<file path="src/rtl/pcm_frame_packer.sv">
// pcm_frame_packer: captures a parallel frame of NCH PCM samples on a strobe,
// holds up to two frames in ping-pong banks and streams them out one channel
// per word over a valid/ready interface.
module pcm_frame_packer #(
  parameter int NCH = 20,
  parameter int W   = 16,
  parameter int CW  = $clog2(NCH)
) (
  input  logic             CLKDIV,
  input  logic             RST,
  input  logic             in_valid,
  input  logic [NCH*W-1:0] in_data,
  output logic             out_valid,
  input  logic             out_ready,
  output logic [W-1:0]     out_data,
  output logic [CW-1:0]    out_chan,
  output logic             out_sof,
  output logic             out_eof,
  output logic             overflow,
  input  logic             clear_ovf,
  output logic [15:0]      frame_cnt,
  output logic [7:0]       drop_cnt
);

  typedef enum logic {IDLE = 1'b0, SEND = 1'b1} state_t;

  localparam logic [CW-1:0] LAST_CHAN = CW'(NCH - 1);

  state_t             state_r;
  logic [NCH*W-1:0]   bank_r [0:1];
  logic               wr_ptr_r;
  logic               rd_ptr_r;
  logic [1:0]         count_r;
  logic [CW-1:0]      chan_r;
  logic               out_valid_r;
  logic [W-1:0]       out_data_r;
  logic               out_sof_r;
  logic               out_eof_r;
  logic               overflow_r;
  logic [15:0]        frame_cnt_r;
  logic [7:0]         drop_cnt_r;

  logic               xfer_s;
  logic               rd_last_s;
  logic               wr_s;
  logic               drop_s;
  logic [1:0]         count_next_s;
  logic [CW-1:0]      nxt_chan_s;
  logic [W-1:0]       nxt_word_s;
  logic [NCH*W-1:0]   nxt_frame_s;

  // Select one channel word out of a flattened frame.
  function automatic logic [W-1:0] frame_word(input logic [NCH*W-1:0] frame,
                                              input logic [CW-1:0] idx);
    frame_word = frame[idx*W +: W];
  endfunction

  // Handshake, capture/drop decisions and next-word selection.
  always_comb begin
    xfer_s       = out_valid_r && out_ready;
    rd_last_s    = xfer_s && out_eof_r;
    wr_s         = in_valid && ((count_r < 2'd2) || rd_last_s);
    drop_s       = in_valid && !wr_s;
    count_next_s = count_r + {1'b0, wr_s} - {1'b0, rd_last_s};
    nxt_chan_s   = chan_r + CW'(1);
    nxt_word_s   = frame_word(bank_r[rd_ptr_r], nxt_chan_s);
    // With only one frame buffered, the follow-on frame is the one being
    // captured on this very edge, so it is taken straight from the input.
    if ((count_r == 2'd1) && wr_s) begin
      nxt_frame_s = in_data;
    end else begin
      nxt_frame_s = bank_r[~rd_ptr_r];
    end
  end

  // Frame bank storage; contents need no reset.
  always_ff @(posedge CLKDIV) begin
    if (wr_s) begin
      bank_r[wr_ptr_r] <= in_data;
    end
  end

  // Readout FSM with pointers, occupancy, counters and registered outputs.
  always_ff @(posedge CLKDIV or posedge RST) begin
    if (RST) begin
      state_r     <= IDLE;
      wr_ptr_r    <= 1'b0;
      rd_ptr_r    <= 1'b0;
      count_r     <= 2'd0;
      chan_r      <= {CW{1'b0}};
      out_valid_r <= 1'b0;
      out_data_r  <= {W{1'b0}};
      out_sof_r   <= 1'b0;
      out_eof_r   <= 1'b0;
      overflow_r  <= 1'b0;
      frame_cnt_r <= 16'd0;
      drop_cnt_r  <= 8'd0;
    end else begin
      count_r <= count_next_s;
      if (wr_s) begin
        wr_ptr_r    <= ~wr_ptr_r;
        frame_cnt_r <= frame_cnt_r + 16'd1;
      end
      if (clear_ovf) begin
        overflow_r <= drop_s;
        drop_cnt_r <= drop_s ? 8'd1 : 8'd0;
      end else if (drop_s) begin
        overflow_r <= 1'b1;
        if (drop_cnt_r != 8'd255) begin
          drop_cnt_r <= drop_cnt_r + 8'd1;
        end
      end
      case (state_r)
        IDLE: begin
          if (wr_s) begin
            state_r     <= SEND;
            out_valid_r <= 1'b1;
            chan_r      <= {CW{1'b0}};
            out_data_r  <= in_data[W-1:0];
            out_sof_r   <= 1'b1;
            out_eof_r   <= 1'b0;
          end
        end
        SEND: begin
          if (xfer_s) begin
            if (out_eof_r) begin
              rd_ptr_r <= ~rd_ptr_r;
              chan_r   <= {CW{1'b0}};
              if (count_next_s != 2'd0) begin
                out_data_r <= nxt_frame_s[W-1:0];
                out_sof_r  <= 1'b1;
                out_eof_r  <= 1'b0;
              end else begin
                state_r     <= IDLE;
                out_valid_r <= 1'b0;
                out_sof_r   <= 1'b0;
                out_eof_r   <= 1'b0;
              end
            end else begin
              chan_r     <= nxt_chan_s;
              out_data_r <= nxt_word_s;
              out_sof_r  <= 1'b0;
              out_eof_r  <= (nxt_chan_s == LAST_CHAN);
            end
          end
        end
        default: begin
          state_r     <= IDLE;
          out_valid_r <= 1'b0;
          out_sof_r   <= 1'b0;
          out_eof_r   <= 1'b0;
        end
      endcase
    end
  end

  assign out_valid = out_valid_r;
  assign out_data  = out_data_r;
  assign out_chan  = chan_r;
  assign out_sof   = out_sof_r;
  assign out_eof   = out_eof_r;
  assign overflow  = overflow_r;
  assign frame_cnt = frame_cnt_r;
  assign drop_cnt  = drop_cnt_r;

endmodule

</file>
<file path="config.mk">
export PLATFORM = ihp-sg13g2
export DESIGN_NAME = pcm_frame_packer
export DESIGN_NICKNAME = d
export VERILOG_FILES = /design/src/rtl/pcm_frame_packer.sv
export SDC_FILE = /design/constraint.sdc
export NUM_CORES = 1
export LEC_CHECK = 0
export BUFFER_PORTS_ARGS = -buffer_cell sg13g2_buf_2
export CELL_PAD_IN_SITES_DETAIL_PLACEMENT = 0
export CELL_PAD_IN_SITES_GLOBAL_PLACEMENT = 1
export CORE_MARGIN = 22
export CORE_UTILIZATION = 30
export CTS_CLUSTER_SIZE = 8
export DETAILED_ROUTE_END_ITERATION = 6
export PLACE_DENSITY_LB_ADDON = 0.12
export SLEW_MARGIN = 20
export SYNTH_ARGS = -nofsm -noshare
export SYNTH_HDL_FRONTEND = slang
export SYNTH_SLANG_ARGS = --single-unit
</file>
<file path="constraint.sdc">
create_clock -name CLKDIV -period 1.2 [get_ports CLKDIV]
set_input_delay 0.12 -clock CLKDIV [delete_from_list [all_inputs] [get_ports CLKDIV]]
set_output_delay 0.12 -clock CLKDIV [all_outputs]
set_load 0.1 [all_outputs]
</file>
==> results of run 1 <==
-- sequential cells by signal, summed over array words and instances (netlist names) --
name       count
drop_cnt       8
out_valid      1
frame_cnt     16
wr_ptr_r       1
out_sof        1
rd_ptr_r       1
state_r        1
out_chan       5
out_data      16
bank_r       640
out_eof        1
overflow       1
count_r        2
-- power by group through the flow --
| stage | clock, mW | sequential [mW] | combinational (mW) |
|---|---|---|---|
| 3_3_place_gp | 0 | 42.1 | 13.6 |
| 2_1_floorplan | 0 | 42.1 | 8.16 |
| 3_5_place_dp | 0 | 42.3 | 13.7 |
| 6_report | 21.0 | 42.0 | 14.8 |
| 5_1_grt | 22.1 | 42.5 | 16.0 |
| 4_1_cts | 21.2 | 42.1 | 14.8 |
-- cell families after synthesis --
| group | after synthesis | share of synthesized area |
|---|---|---|
| AO/OA/AOI/OAI | 214 | 0.0382 |
| XOR/XNOR | 28 | 0.00685 |
| buffers and inverters | 212 | 0.0343 |
| flip-flops | 694 | 0.573 |
| multiplexers | 892 | 0.306 |
| other | 1 | 0.000122 |
| AND/OR/NAND/NOR | 269 | 0.0413 |
-- layer usage --
metal / wire length [µm] / track usage / vias up
Metal2: 82900 / 0.196 / 10700
Metal1: - / - / 12300
Metal3: 75800 / 0.149 / 159
Metal4: 880 / 0 / 6
Metal5: 20 / 0 / -
-- through the flow --
step / setup slack (ps) / hold slack [ps] / total power, mW / cell area, µm²
3_5_place_dp: -790 / 287 / 56.0 / 73200
4_1_cts: -500 / 22.3 / 78.1 / 88400
6_report: -414 / 135 / 77.7 / 89700
3_3_place_gp: -828 / 272 / 55.7 / 73200
2_1_floorplan: -390 / 249 / 50.2 / 66600
5_1_grt: -556 / 45.0 / 80.6 / 89700
-- critical path: stages (launching register included) --
cell	delay (ps)
dfrbpq_2	200
buf_8	100
buf_16	80
buf_16	80
mux2_1	160
a21o_1	130
a221oi_1	240
a22oi_1	190
a221oi_1	190
a221oi_1	100
-- path summary, 6_finish.rpt --
check / from / end / slack [ps]
setup / recovery: rd_ptr_r / out_data[1] / -410
hold / removal: in_valid / count_r[0] / 140
setup reg to reg: rd_ptr_r / out_data[1] / -410
hold reg to reg: frame_cnt[15] / frame_cnt[15] / 280
max in group asynchronous: RST / drop_cnt[2] / 360
min in group asynchronous: RST / frame_cnt[7] / 380
-- synthesized netlist by cell type --
library cell  number
mux4_1           100
and2_1            16
a21o_1            17
tiehi              1
nor3_2             1
and3_1             5
a22oi_1           61
nand3b_1          16
inv_1             16
nor2_2             1
a221oi_1          27
o21ai_1           81
buf_16             2
mux2_1           792
or3_1              9
nor4_1             8
nand2_2            2
or4_1              2
a21oi_1           26
nand2b_1          16
buf_2            110
nand4_1           14
a21oi_2            2
dfrbpq_1         694
buf_1             55
nor4_2             1
xor2_1             6
nor3_1            21
and4_1             3
xnor2_1           22
or2_1             20
buf_8              5
inv_2              1
nand2_1           59
nor2b_1           10
nor2_1            45
nand3_1           20
buf_4             23
-- final cells by class --
class	instances	area share
multi-input combinational	1403	0.262
inverter	17	0.00113
sequential	694	0.379
antenna	1	0.0000607
clock buffer	113	0.0571
timing repair buffer	1324	0.249
tie	640	0.0518
clock inverter	1	0.0000809
-- timing repair --
action	in CTS	in global routing
pin swaps	66	32
setup endpoints to repair	603	684
endpoints found under the hold margin	652	0
setup buffers	74	58
hold buffers	323	0
gates resized for setup	317	131
-- layout by cell type (no fill, tap or decap), types with 19 or more instances in the layout --
cell / synthesis / routed
dfrbpq_1: 694 / 682
tiehi: 1 / 640
a21oi_1: 26 / 21
mux2_1: 792 / 784
buf_16: 2 / 292
xnor2_1: 22 / 22
o21ai_1: 81 / 81
mux4_1: 100 / 100
a22oi_1: 61 / 61
buf_1: 55 / 225
nand3_1: 20 / 20
nand2_1: 59 / 54
buf_4: 23 / 42
or2_1: 20 / 19
a221oi_1: 27 / 27
dlygate4sd3_1: 0 / 323
buf_8: 5 / 114
buf_2: 110 / 441
nor2_1: 45 / 38
==> flow_metrics.py, run 1 <==
metrics = {
    "synth": {
        "ys_seq_elements": 694,
        "synthDistinctLibCells": 38,
        "netlist_top_cells_area": "dfrbpq_1 (57%), mux2_1 (24%), mux4_1 (6.4%)",
        "synth_cells": 2310,
        "synth_top_area_frac": 0.573,
        "syn_area_um2": 59400,
        "synth_top_area_cell": "dfrbpq_1",
        "syn_area_per_cell_um2": 25.7,
        "ys.warnings.count": 1,
        "ys_seq_area_frac": 0.573,
    },
    "grt": {
        "antenna_found_initial": 3,
        "grt_pass1_wl_mm": 224,
        "grt_usage": 0.0854,
        "grt_max_degree": 17,
        "grt.overflow.total": 0,
        "grt_pass1_vias": 26400,
    },
    "power_and_ir_drop": {
        "swShare": 0.209,
        "leakage_nw": 7560,
        "power.share.clock": 0.270,
        "switching_power_mw": 16.2,
        "p_per_area_nw_per_um2": 866,
        "vdd_drop_max_mv": 23.1,
        "p_int_mw": 61.5,
        "pwr-share-seq": 0.540,
        "power_frac_comb": 0.190,
    },
    "clocking": {
        "tritoncts": "done",
        "clock-sinks": 694,
        "cts_inserted_buffers": 104,
        "clk_latency_ps": 360,
        "clk_path_buf_depth": 3,
        "cts-root-buf": "buf_16",
        "clk_pin_slew_ps": 30,
        "cts_htree_levels": 4,
    },
    "final_layout": {
        "utilization": 0.456,
        "layout.area.seq_um2": 34000,
        "multi_input_comb_area_um2": 23500,
        "layout.nets": 4509,
        "num-fill-cells": 11000,
        "syn_to_final_growth_pct": 51.2,
        "stdcell_count": 4193,
        "drive_above_1_share": 0.227,
    },
    "placement": {
        "placed_cells": 3651,
        "port_buffers": 373,
        "gp_congestion": 0.516,
        "dpl.hpwl_mm": 129,
    },
    "floorplan": {
        "start_util": 0.302,
        "core.rowCount": 117,
        "tapCellCount": 0,
        "core_um2": 197000,
        "ios": 374,
        "chipWidth_um": 489,
        "die_h_um": 489,
        "dieArea_um2": 239000,
    },
    "setup_path": {
        "critical_path_class": "reg2reg",
        "worstPathArrival_ps": 1840,
        "crit_path_start_kind": "flop",
        "reg2reg_depth": 9,
        "cp.required_ps": 1420,
        "critPathCaptureType": "flop",
        "cp_max_fo": 5,
    },
    "timing": {
        "setup_slack_ps": -414,
        "setup_viol": 626,
        "drv_slew": 0,
        "final-hold-violation-count": 0,
        "clock.fmax_mhz": 620,
        "worst-slew-pin-transition_ps": 343,
        "fin_crit_sh": 1.34,
        "maxSlewHeadroom": 0.863,
        "period_minus_slack_ps": 1610,
        "drv_fanout": 1,
        "tns_ps": -50670,
        "rsz0062_at_grt": "true",
        "finClkSkew_ps": 14.0,
    },
    "drt": {
        "drtAntennaViolNets": 0,
        "remaining_drc_errors": 0,
        "wirelength_mm": 160,
        "num_vias": 23200,
        "dr.pass1.iters": 5,
        "wl_per_cell_um": 38.1,
        "via_per_inst": 5.53,
        "drt_iter0_markers": 769,
    },
    "min_path": {
        "worstHoldPathType": "in2reg",
        "min_delay_path_depth": 4,
    },
    "status": {
        "outcome": "complete, but fails checks",
        "violations": "max-fanout violations, negative setup slack",
    },
    "flow_run": {
        "maxCapViolations": 0,
    },
}
Power figures use the tool's default switching activity.
==> run 2: changes to the inputs <==
--- a/config.mk
+++ b/config.mk
@@ -10,6 +10,7 @@
 export CELL_PAD_IN_SITES_GLOBAL_PLACEMENT = 1
 export CORE_MARGIN = 22
 export CORE_UTILIZATION = 30
+export CTS_BUF_LIST = sg13g2_buf_8
 export CTS_CLUSTER_SIZE = 8
 export DETAILED_ROUTE_END_ITERATION = 6
 export PLACE_DENSITY_LB_ADDON = 0.12
==> run 2 against run 1 <==
The run still ends with max-fanout violations, negative setup slack unresolved. Global-route usage is essentially flat. Maximum frequency shrank 0.85%. Sequential cell count is the same. Clock skew grew 4.8 ps. Setup slack lost 14 ps. Largest cell class unchanged. Design area shrank 2.6%. Clock-buffer cell count grew 1. Clock power shrank 38%. First-iteration DRC count shrank 4.0%. Highest routed layer unchanged.
==> flow_metrics.py, run 2 (synthesis gave the netlist of run 1 again) <==
metrics = {
    "floorplan": {
        "dieArea_um2": 239000,
        "chipWidth_um": 489,
        "core.rowCount": 117,
        "ios": 374,
        "core_um2": 197000,
        "die_h_um": 489,
        "tapCellCount": 0,
        "start_util": 0.302,
    },
    "setup_path": {
        "critPathBufInv": 5,
        "worstPathArrival_ps": 1900,
        "reg2reg_depth": 11,
        "critical_path_class": "reg2reg",
        "slowest_delay_ps": 240,
        "crit_top_cell": "buf_2",
        "r2r_start": "out_chan[0]",
        "slowest_stage": "nor4_2",
        "cp.required_ps": 1480,
        "path_depth": 11,
        "crit_path_start_kind": "flop",
        "startpoint": "out_chan[0]",
        "crit_chain": "buf_8 -> buf_2 -> and3_1 -> and2_1 -> a21oi_2 -> buf_8 -> buf_2 -> nor4_2 -> buf_2 -> a221oi_1 -> o21ai_1",
        "critPathCaptureType": "flop",
        "cp_max_fo": 5,
        "cp_top_family": "buffers and inverters",
    },
    "drt": {
        "wl_metal4_mm": 1.34,
        "wl_metal2_mm": 82.8,
        "dr.pass1.iters": 5,
        "wirelength_mm": 159,
        "drtAntennaViolNets": 0,
        "wl_per_cell_um": 37.9,
        "num_vias": 23200,
        "drt_iter0_markers": 738,
        "remaining_drc_errors": 0,
        "wl_metal3_mm": 75.2,
        "via_per_inst": 5.53,
    },
    "final_layout": {
        "regMostFlops": "bank_r",
        "num-fill-cells": 11200,
        "largest_reg_flops": 640,
        "drive_above_1_share": 0.229,
        "antenna_cells": 0,
        "final_area_um2": 87400,
        "mostFrequentLayoutCell": "mux2_1",
        "syn_to_final_growth_pct": 47.2,
        "final_cell_mix": "mux2_1 (783), dfrbpq_1 (682), tiehi (640), buf_2 (443), dlygate4sd3_1 (323)",
        "layout.nets": 4511,
    },
    "timing": {
        "finClkSkew_ps": 18.8,
        "period_minus_slack_ps": 1630,
        "worst-slew-pin-transition_ps": 341,
        "clock.fmax_mhz": 614,
        "setup_slack_ps": -428,
        "final-hold-violation-count": 0,
        "tns_ps": -56130,
        "drv_slew": 0,
        "fin_crit_sh": 1.36,
        "maxSlewHeadroom": 0.864,
        "rsz0062_at_grt": "true",
        "drv_fanout": 1,
        "setup_viol": 611,
    },
    "clocking": {
        "cts_htree_levels": 4,
        "clock-sinks": 694,
        "clk_path_buf_depth": 3,
        "clk_pin_slew_ps": 40,
        "clk_latency_ps": 420,
        "cts-root-buf": "buf_8",
        "cts_inserted_buffers": 105,
        "tritoncts": "done",
    },
    "placement": {
        "dpl.hpwl_mm": 129,
        "place_area_um2": 73200,
        "port_buffers": 373,
        "gp_congestion": 0.516,
    },
    "status": {
        "outcome": "complete, but fails checks",
        "violations": "max-fanout violations, negative setup slack",
    },
    "grt": {
        "grt_pass1_vias": 26400,
        "grt_usage": 0.0852,
        "grt_max_degree": 17,
        "antenna_found_initial": 2,
        "grt_pass1_wl_mm": 224,
        "grt.overflow.total": 0,
    },
    "power_and_ir_drop": {
        "power_frac_comb": 0.212,
        "switching_power_mw": 15.0,
        "power.share.clock": 0.188,
        "swShare": 0.215,
        "p_int_mw": 54.9,
        "leakage_nw": 7630,
        "vdd_drop_max_mv": 23.6,
        "p_per_area_nw_per_um2": 800,
        "pwr-share-seq": 0.600,
        "total_power_mw": 69.9,
    },
    "min_path": {
        "worstHoldPathType": "in2reg",
        "min_delay_path_depth": 4,
        "hp-start": "in_valid",
    },
    "flow_run": {
        "maxCapViolations": 0,
    },
}
==> run 2: cell count changes in the layout (fill, tap and decap cells not counted), sizes merged <==
| cell | delta |
|---|---|
| inv | +6 |
| buf | +2 |
| antennanp | -1 |
==> run 2: per-layer routing <==
layer,track usage,part of all wire,vias up
Metal5,0,0.00033,-
Metal4,0,0.0084,4
Metal3,0.148,0.47,187
Metal2,0.197,0.52,10700
Metal1,-,-,12300
==> run 2: path summary, 6_finish.rpt <==
| check | endpoint | slack [ps] |
|---|---|---|
| setup / recovery | out_data[3] | -430 |
| hold / removal | count_r[0] | 90 |
| setup reg to reg | out_data[3] | -430 |
| hold reg to reg | frame_cnt[15] | 290 |
| max in group asynchronous | drop_cnt[2] | 410 |
| min in group asynchronous | frame_cnt[7] | 320 |
==> run 2: through the flow <==
step	utilization	hold slack (ps)	instances	setup slack, ps
final	0.445	91.3	4200	-428
after global routing	0.445	23.7	4200	-566
after CTS	0.436	12.3	4158	-502
after detailed placement	0.372	287	3651	-790
after global placement	0.372	272	3650	-828
after floorplan	-	249	2949	-390
==> run 2: final cells by class <==
type,count,area (µm²),share of cell area
clock buffer,114,2690,0.0308
tie,640,4640,0.0532
sequential,694,34000,0.389
timing repair buffer,1325,22400,0.256
multi-input combinational,1403,23500,0.269
inverter,17,102,0.00116
clock inverter,7,38.1,0.000436
==> run 2: what timing repair did <==
item                                   in CTS  in global routing
pin swaps                                  59                 37
endpoints found under the hold margin     652                  0
cloned                                      0                  0
gates resized for setup                   312                137
hold buffers                              323                  0
setup buffers                              75                 51
setup endpoints to repair                 563                682
==> run 2: worst register-to-register path: stages, from the launching register on <==
cell and delay, ps:
dfrbpq_2 230, buf_8 100, buf_2 100, and3_1 150, and2_1 100, a21oi_2 40
buf_8 90, buf_2 120, nor4_2 240, buf_2 150, a221oi_1 80, o21ai_1 100
==> run 2: power groups by stage <==
stage	clock, mW	sequential (mW)	combinational [mW]
detailed placement	0	42.3	13.7
global placement	0	42.1	13.6
finish	13.1	41.9	14.8
floorplan	0	42.1	8.16
global route	14.2	42.4	16.1
CTS	13.4	42.0	14.9
